===== config.mk =====
export PLATFORM = asap7
export DESIGN_NAME = elink_trig_scrubber_multi
export DESIGN_NICKNAME = d
export VERILOG_FILES = /design/src/rtl/elink_trig_scrubber_multi.sv
export SDC_FILE = /design/constraint.sdc
export NUM_CORES = 1
export LEC_CHECK = 0
export BUFFER_PORTS_ARGS = -buffer_cell BUFx4_ASAP7_75t_R
export CORE_UTILIZATION = 57
export CORNER = BC
export CTS_BUF_LIST = BUFx2_ASAP7_75t_R
export DETAILED_ROUTE_END_ITERATION = 10
export HOLD_SLACK_MARGIN = 12.0
export PLACE_DENSITY_LB_ADDON = 0.15
export SLEW_MARGIN = 10
export SYNTH_ARGS = -nofsm -noshare
export SYNTH_HDL_FRONTEND = slang
export SYNTH_SLANG_ARGS = --single-unit

===== constraint.sdc =====
# times in ps, capacitances in fF
create_clock -name clk -period 231 [get_ports clk]
set_input_delay 46.2 -clock clk [delete_from_list [all_inputs] [get_ports clk]]
set_output_delay 46.2 -clock clk [all_outputs]
set_load 2 [all_outputs]

===== src/rtl/elink_trig_scrubber_multi.sv =====
// Multi-channel trigger e-link scrubber: per-channel last word, word/parity-error
// counters and stale flag, read over a pipelined Wishbone slave, cleared by a stalling sweep.
module elink_trig_scrubber_multi #(
  parameter int  N_CH      = 4,
  parameter int  DATA_W    = 12,
  parameter int  CNT_W     = 12,
  parameter int  WB_W      = 12,
  parameter int  STALE_CYC = 1023,
  localparam int ADDR_W    = $clog2(N_CH) + 2
) (
  input  logic                   clk,
  input  logic                   rst_n,
  input  logic [N_CH*DATA_W-1:0] i_trig_data,
  input  logic [N_CH-1:0]        i_trig_valid,
  input  logic                   i_clear_all,
  input  logic [ADDR_W-1:0]      i_wb_addr,
  input  logic                   i_wb_stb,
  output logic [WB_W-1:0]        o_wb_data,
  output logic                   o_wb_ack,
  output logic                   o_wb_stall
);
  localparam int CH_W  = (N_CH > 1) ? $clog2(N_CH) : 1;
  localparam int TMR_W = $clog2(STALE_CYC + 1);
  localparam logic [CNT_W-1:0] CNT_MAX = '1;
  localparam logic [TMR_W-1:0] TMR_MAX = TMR_W'(STALE_CYC);

  typedef enum logic {IDLE, SWEEP} state_t;

  state_t            state_q, state_d;
  logic [CH_W-1:0]   idx_q, idx_d;
  logic [WB_W-1:0]   reg_val [N_CH][4];
  logic [ADDR_W-1:0] ch_full;
  logic [WB_W-1:0]   rd_val;
  logic              accept;

  // ---------------- clear-all sweep FSM ----------------
  always_ff @(posedge clk or negedge rst_n) begin
    // NOTE: state registers use non-blocking assignments so every flop samples pre-edge values.
    if (!rst_n) begin
      state_q <= IDLE;
      idx_q   <= '0;
    end else begin
      state_q <= state_d;
      idx_q   <= idx_d;
    end
  end

  always_comb begin
    // NOTE: defaults first, so no path through this block leaves a signal unassigned (no latches).
    state_d = state_q;
    idx_d   = idx_q;
    unique case (state_q)
      IDLE: begin
        if (i_clear_all) begin
          state_d = SWEEP;
          idx_d   = '0;
        end
      end
      SWEEP: begin
        if (idx_q == CH_W'(N_CH - 1)) begin
          state_d = IDLE;
          idx_d   = '0;
        end else begin
          idx_d = idx_q + 1'b1;
        end
      end
    endcase
  end

  // ---------------- per-channel trackers ----------------
  for (genvar c = 0; c < N_CH; c++) begin : g_ch
    localparam logic [CH_W-1:0] MY_IDX = CH_W'(c);

    logic [DATA_W-1:0] word;
    logic              clr;
    logic [DATA_W-1:0] last_word_q;
    logic [CNT_W-1:0]  word_cnt_q;
    logic [CNT_W-1:0]  err_cnt_q;
    logic [TMR_W-1:0]  tmr_q;

    assign word = i_trig_data[c*DATA_W +: DATA_W];
    // A sweep clear on this channel takes priority over a coincident valid word.
    assign clr  = (state_q == SWEEP) && (idx_q == MY_IDX);

    // NOTE: this per-channel state is plain flops, not RAM, so it is reset like any other register.
    always_ff @(posedge clk or negedge rst_n) begin
      if (!rst_n) begin
        last_word_q <= '0;
        word_cnt_q  <= '0;
        err_cnt_q   <= '0;
        tmr_q       <= '0;
      end else if (clr) begin
        last_word_q <= '0;
        word_cnt_q  <= '0;
        err_cnt_q   <= '0;
        tmr_q       <= '0;
      end else if (i_trig_valid[c]) begin
        last_word_q <= word;
        if (word_cnt_q != CNT_MAX) word_cnt_q <= word_cnt_q + 1'b1;
        if ((^word) && (err_cnt_q != CNT_MAX)) err_cnt_q <= err_cnt_q + 1'b1;
        tmr_q <= '0;
      end else if (tmr_q != TMR_MAX) begin
        tmr_q <= tmr_q + 1'b1;
      end
    end

    assign reg_val[c][0] = WB_W'(last_word_q);
    assign reg_val[c][1] = WB_W'(word_cnt_q);
    assign reg_val[c][2] = WB_W'(err_cnt_q);
    assign reg_val[c][3] = WB_W'(tmr_q == TMR_MAX);
  end

  // ---------------- Wishbone read slave ----------------
  assign ch_full    = i_wb_addr >> 2;
  assign o_wb_stall = (state_q == SWEEP);
  assign accept     = i_wb_stb && !o_wb_stall;

  always_comb begin
    rd_val = '0;
    if (ch_full < ADDR_W'(N_CH)) rd_val = reg_val[CH_W'(ch_full)][i_wb_addr[1:0]];
  end

  always_ff @(posedge clk or negedge rst_n) begin
    if (!rst_n) begin
      o_wb_data <= '0;
      o_wb_ack  <= 1'b0;
    end else begin
      o_wb_ack <= accept;
      if (accept) o_wb_data <= rd_val;
    end
  end
endmodule


==> results.sh, run 1 <==
export IMPL_netlist_area_sq_um=173.6
export IMPL_post_route_min_period_ps=233.6
export IMPL_synth_main_ff_cell="DFFASRHQNx1"
export IMPL_switching_power_mw=1.658
export IMPL_hold_start="i_wb_stb"
export IMPL_ir_drop_mv=5.444
export IMPL_leakagePower_nw=118.0
export IMPL_final_fill_count=1556
export IMPL_powerDensity_mw_per_mm2=20080
export IMPL_cp_end_kind="register"
export IMPL_dr_pass1_iters=4
export IMPL_comb_power_share_pct=47.5
export IMPL_syn_instance_count=1221
export IMPL_vias=12890
export IMPL_clock_latency_ps=67
export IMPL_drv_slew=0
export IMPL_finalCoreUtilization_pct=71.19
export IMPL_final_layout_size_suffix_gt1_share_pct=41.12
export IMPL_die_w_microns=19.45
export IMPL_dp_hpwl_mm=2.703
export IMPL_clock_sinks=200
export IMPL_cp_arrival_ps=287
export IMPL_r2r_cells=6
export IMPL_rsz0062_at_grt="yes"
export IMPL_wl_per_cell_microns=2.031
export IMPL_htree_levels=4
export IMPL_dieArea_sq_um=378.3
export IMPL_grt_pass1_wl_mm=5.890
export IMPL_setup_viol=5
export IMPL_startpoint_type="register"
export IMPL_nets=1755
export IMPL_yosysWarningCount=1
export IMPL_cap_violations=0
export IMPL_grt_total_usage_pct=12.02
export IMPL_p_int_mw=2.636
export IMPL_power_frac_clock_pct=15.2
export IMPL_synth_cell_types=38
export IMPL_synthArstFlopShare_pct=100.0
export IMPL_place_area_sq_um=200.9
export IMPL_yosys_cell_count_top_type="DFFASRHQNx1"
export IMPL_wl_mm=3.727
export IMPL_criticalPathCategory="register to register"
export IMPL_crit_path_start="g_ch[1].word_cnt_q[2]"
export IMPL_vias_per_cell=7.025
export IMPL_hold_viol=0
export IMPL_rows=64
export IMPL_synth_area_top_cells="DFFASRHQNx1, OA211x2, NAND2x1, XNOR2x2, OR3x1"
export IMPL_num_io_pins=74
export IMPL_total_power_mw=4.294
export IMPL_design_area_sq_um=213.9
export IMPL_ant_nets=0
export IMPL_finalCritPeriodShare_pct=101.1
export IMPL_avgSynthCellArea_sq_um=0.1421
export IMPL_fin_skew_ps=7.152
export IMPL_cts_tree="done"
export IMPL_tightest_slew_ps=102.1
export IMPL_start_util_pct=57.76
export IMPL_root_buffer="BUFx2"
export IMPL_outcome="finished, violations left"
export IMPL_cts_buffers=17
export IMPL_worst_slack_ps=-2.612
export IMPL_fp_dieH_microns=19.45
export IMPL_worstPathMaxFanout=6
export IMPL_synth_seq_cells=200
export IMPL_fmax_ghz=4.281
export IMPL_hold_class="input port to register"
export IMPL_grt_max_degree=36
export IMPL_synth_top_area_share_pct=43.68
export IMPL_preCtsSetupSlack_ps=-19.31
export IMPL_switching_share_pct=38.61
export IMPL_slew_headroom_pct=68.11
export IMPL_syn_to_final_growth_pct=23.24
export IMPL_antenna_cells=0
export IMPL_cts_clk_slew_worst_paths_ps=42
export IMPL_seq_area_frac_synth_pct=43.68
export IMPL_io_buffers=73
export IMPL_core_area_sq_um=300.5
export IMPL_globalRouteOverflowTotal=0
export IMPL_cp_endpoint="g_ch[1].word_cnt_q[9]"
export IMPL_pwr_share_seq_pct=37.3
export IMPL_place_congestion=0.5954
export IMPL_synthTopCellsByCount="DFFASRHQNx1, NAND2x1, INVx1, OA211x2, OR3x1"
export IMPL_r2r_end="g_ch[1].word_cnt_q[9]"
export IMPL_violations="setup timing"
export IMPL_reg2reg_from="g_ch[1].word_cnt_q[2]"
export IMPL_grt_pass1_vias=11610
export IMPL_initialDrtViolationCount=319
export IMPL_synth_top_cell_by_area="DFFASRHQNx1"
export IMPL_clockBufferDepth=2
export IMPL_drcViolationCount=0
export IMPL_required_ps=284
export IMPL_reg2reg_slack_ps=-3
## placed cells by master (no fill, tap or decap), types with 24 or more instances in the layout
| cell | n |
|---|---|
| BUFx2 | 122 |
| DFFASRHQNx1 | 200 |
| BUFx4 | 73 |
| AND2x2 | 60 |
| BUFx3 | 125 |
| TIEHIx1 | 200 |
| AO21x1 | 33 |
| OR3x1 | 77 |
| OR4x1 | 24 |
| AND3x1 | 63 |
| XNOR2x2 | 68 |
| OA211x2 | 134 |
| NOR2x1 | 37 |
| INVx1 | 134 |
| OA21x2 | 37 |
| NAND2x1 | 144 |
## final cells by class
cell class	count	area, sq um	share of cell area (%)
clock buffer	17	1.239	0.5794
multi-input combinational	823	87.86	41.08
sequential	200	75.82	35.45
tie	200	8.748	4.090
tap	128	3.732	1.745
clock inverter	14	2.420	1.132
inverter	136	5.992	2.802
timing repair buffer	317	28.08	13.13
## stage by stage
| stage | hold slack (ps) | setup TNS [ps] | cells |
|---|---|---|---|
| global route | 12.36 | -47.59 | 1835 |
| detailed placement | 41.89 | -579.8 | 1684 |
| floorplan | 29.30 | -136.0 | 1420 |
| finish | 17.73 | -7.587 | 1835 |
| CTS | 12.46 | -0.02093 | 1819 |
| global placement | 41.69 | -529.3 | 1684 |
## per-layer routing
| metal | routed length [microns] | part of all wire [%] | GRT usage, % | up-vias |
|---|---|---|---|---|
| M1 | - | - | - | 4912 |
| M2 | 1295 | 35 | 27.68 | 7167 |
| M3 | 1992 | 53 | 26.12 | 766 |
| M4 | 390 | 10 | 2.613 | 46 |
| M5 | 49 | 1.3 | 1.980 | 0 |
| M6 | 0 | 0 | 0 | 0 |
| M7 | 0 | 0 | 0 | - |
## worst min-delay path by stage
stage / to / slack [ps] / depth (start not counted)
floorplan: g_ch[0].err_cnt_q[0] / 29 / 0
global placement: g_ch[1].tmr_q[9] / 42 / 1
detailed placement: g_ch[1].tmr_q[9] / 42 / 1
CTS: g_ch[1].err_cnt_q[8] / 12 / 3
global route: o_wb_ack / 12 / 3
finish: o_wb_ack / 18 / 3
## worst max-delay path, cell delays in order, from the launching register on
cell         delay [ps]
DFFASRHQNx1          50
OR4x1                32
OR5x1                46
OAI21x1              27
OR3x2                23
XOR2x2               25
AND2x2               14
## cells by family after synthesis
| logic type | synth area share, % |
|---|---|
| AO/OA/AOI/OAI | 16.29 |
| AND/OR/NAND/NOR | 25.12 |
| buffers and inverters | 6.124 |
| XOR/XNOR | 8.762 |
| flip-flops | 43.68 |
| other | 0.02520 |
## registers in the layout, indices dropped and copies added, names as in the netlist
register          count
g_ch.err_cnt_q       48
o_wb_data            12
o_wb_stall            1
g_ch.word_cnt_q      48
g_ch.tmr_q           40
g_ch.last_word_q     48
idx_q                 2
o_wb_ack              1
## power by group through the flow
stage          clock network [mW]  logic [mW]  registers, mW
3_3_place_gp                    0        1.95           1.63
5_1_grt                     0.695        2.12           1.62
2_1_floorplan                   0        1.39           1.69
3_5_place_dp                    0        1.96           1.63
4_1_cts                     0.659        2.00           1.60
6_report                    0.655        2.04           1.60
## repair_timing
action,4_1_cts,5_1_grt
hold buffers,104,1
setup endpoints to repair,18,44
pin swaps,1,14
endpoints found under the hold margin,81,2
setup buffers,0,13
resized for setup,3,7
gates cloned,0,2
Note: power is estimated with default switching activity, not from simulation.
==> run 2: changes to the inputs <==
--- a/config.mk
+++ b/config.mk
@@ -11,7 +11,7 @@
 export CTS_BUF_LIST = BUFx2_ASAP7_75t_R
 export DETAILED_ROUTE_END_ITERATION = 10
 export HOLD_SLACK_MARGIN = 12.0
-export PLACE_DENSITY_LB_ADDON = 0.15
+export PLACE_DENSITY = 0.8
 export SLEW_MARGIN = 10
 export SYNTH_ARGS = -nofsm -noshare
 export SYNTH_HDL_FRONTEND = slang
==> run 2 against run 1 <==
The run still ends with setup timing unresolved. Clock power up 4.7%. Flip-flop and latch count unchanged. Largest cell class unchanged. Non-clock buffer count up 9. Sequential share of layout area down 0.24 points. Critical path depth up 2. Register-to-register slack about the same. Die area unchanged. Count of clock-buffer cells in the layout unchanged. Core utilization up 0.50 points. Critical path type unchanged. Wire length up 0.72%. Via count up 1.6%.
==> results.sh, run 2 (synthesis gave the netlist of run 1 again) <==
export IMPL_wl_mm=3.754
export IMPL_r2r_end="g_ch[0].err_cnt_q[5]"
export IMPL_vias_per_cell=7.105
export IMPL_rsz0062_at_grt="yes"
export IMPL_antenna_cells=0
export IMPL_grt_use_m3_pct=26.32
export IMPL_reg2reg_from="g_ch[0].err_cnt_q[3]"
export IMPL_drv_slew=0
export IMPL_dr_pass1_iters=4
export IMPL_violations="setup timing"
export IMPL_worst_slack_ps=-3.514
export IMPL_critPathBufInv=2
export IMPL_rows=64
export IMPL_leakagePower_nw=119.5
export IMPL_core_area_sq_um=300.5
export IMPL_wl_per_cell_microns=2.037
export IMPL_ant_nets=0
export IMPL_dieArea_sq_um=378.3
export IMPL_path_cells="OR4x2 -> OR2x2 -> OR4x1 -> OR5x1 -> BUFx6f -> AND5x2 -> BUFx3 -> NOR2x1"
export IMPL_grt_pass1_wl_mm=5.922
export IMPL_final_fill_count=1483
export IMPL_tightest_slew_ps=144.7
export IMPL_cts_buffers=17
export IMPL_post_route_min_period_ps=234.5
export IMPL_syn_to_final_growth_pct=24.09
export IMPL_critPathMaxStageDelay_ps=49
export IMPL_clockBufferDepth=2
export IMPL_nets=1762
export IMPL_startpoint_type="register"
export IMPL_place_congestion=0.5902
export IMPL_clock_sinks=200
export IMPL_required_ps=284
export IMPL_r2r_cells=8
export IMPL_cp_depth=8
export IMPL_ir_drop_mv=6.756
export IMPL_instances_no_fill=1843
export IMPL_grt_pass1_vias=11950
export IMPL_criticalPathCategory="register to register"
export IMPL_hold_path_end="o_wb_stall"
export IMPL_initialDrtViolationCount=339
export IMPL_io_buffers=73
export IMPL_cp_arrival_ps=287
export IMPL_hold_viol=0
export IMPL_busiest_layer="M2"
export IMPL_dp_hpwl_mm=2.691
export IMPL_setup_viol=5
export IMPL_hold_start="i_clear_all"
export IMPL_most_common_layout_cells="DFFASRHQNx1, TIEHIx1, NAND2x1"
export IMPL_fp_dieH_microns=19.45
export IMPL_clock_latency_ps=70
export IMPL_cts_clk_slew_worst_paths_ps=41
export IMPL_holdPathStages=4
export IMPL_grt_total_usage_pct=12.06
export IMPL_reg2reg_slack_ps=-4
export IMPL_die_w_microns=19.45
export IMPL_m2_usage_pct=26.91
export IMPL_outcome="finished, violations left"
export IMPL_m4_usage_pct=2.602
export IMPL_dp_cells=1683
export IMPL_htree_levels=4
export IMPL_tns_ps=-7.985
export IMPL_hold_class="input port to register"
export IMPL_crit_slowest_cell="DFFASRHQNx1"
export IMPL_final_layout_size_suffix_gt1_share_pct=41.52
export IMPL_start_util_pct=57.76
export IMPL_worstPathMaxFanout=9
export IMPL_powerDensity_mw_per_mm2=20330
export IMPL_globalRouteOverflowTotal=0
export IMPL_top_regs="g_ch.err_cnt_q (48), g_ch.last_word_q (48), g_ch.word_cnt_q (48)"
export IMPL_cap_violations=0
export IMPL_slew_headroom_pct=54.78
export IMPL_drcViolationCount=0
export IMPL_num_io_pins=74
export IMPL_finalCritPeriodShare_pct=101.5
export IMPL_root_buffer="BUFx2"
export IMPL_cts_tree="done"
export IMPL_fmax_ghz=4.264
export IMPL_vias=13100
export IMPL_cp_end_kind="register"
export IMPL_grt_max_degree=39
export IMPL_worst_path_dominant_cell_family="simple AND/OR/NAND/NOR gates"
export IMPL_fin_skew_ps=9.041
## run 2: changes by cell type in the layout (fill, tap and decap cells not counted), sizes merged
cell	delta
AND3	-1
BUF	+9
CKINVDC	-1
INV	+2
OR5	-1
## run 2: layer usage
metal / part of all wire (%) / wire length (microns) / vias to the layer above
M5: 2.2 / 81 / 2
M7: 0 / 0 / -
M3: 54 / 2025 / 777
M6: 0.080 / 3 / 0
M4: 10 / 380 / 62
M1: - / - / 4920
M2: 34 / 1263 / 7334
## run 2: worst max-delay path by stage
stage / from / end
floorplan: g_ch[0].word_cnt_q[0] / g_ch[0].word_cnt_q[5]
CTS: g_ch[0].err_cnt_q[3] / g_ch[0].err_cnt_q[5]
global route: g_ch[0].err_cnt_q[2] / g_ch[0].err_cnt_q[5]
global placement: i_trig_data[35] / g_ch[2].err_cnt_q[3]
detailed placement: i_trig_data[35] / g_ch[2].err_cnt_q[8]
finish: g_ch[0].err_cnt_q[3] / g_ch[0].err_cnt_q[5]
## run 2: through the flow
step	hold WS, ps	cell area (sq um)	total power [mW]	worst slack [ps]	utilization [%]
floorplan	29.30	182.7	3.078	-13.54	-
CTS	14.81	213.0	4.315	-1.784	70.90
detailed placement	42.54	201.6	3.614	-16.95	67.08
finish	19.37	215.4	4.378	-3.514	71.68
global placement	42.06	201.6	3.586	-15.46	67.08
global route	12.29	215.4	4.509	-8.425	71.68
## run 2: final cells by class
cell class / count / area, sq um / share of cell area (%)
multi-input cells: 821 / 87.95 / 40.83
flip-flops and latches: 200 / 75.82 / 35.20
repair buffers: 326 / 29.54 / 13.72
tie cells: 200 / 8.748 / 4.062
inverters: 136 / 5.978 / 2.776
well taps: 128 / 3.732 / 1.733
clock inverters: 15 / 2.377 / 1.103
clock buffers: 17 / 1.239 / 0.5754
## run 2: worst register-to-register path: cells and delay by family, from the launching register on
| kind | cells | stage delay (ps) |
|---|---|---|
| buffers and inverters | 2 | 32 |
| AND/OR/NAND/NOR | 6 | 138 |
| flip-flops | 1 | 49 |
## run 2: repair_timing
item | 4_1_cts | 5_1_grt
gates cloned | 0 | 1
setup buffers | 2 | 19
hold endpoints to repair | 94 | 1
hold buffers | 105 | 1
setup endpoints to repair | 6 | 42
pin swaps | 1 | 30
gates resized for setup | 2 | 8
## run 2: power by group
group	switching, mW	internal, mW
clock network	0.518	0.168
logic	0.976	1.11
registers	0.206	1.40
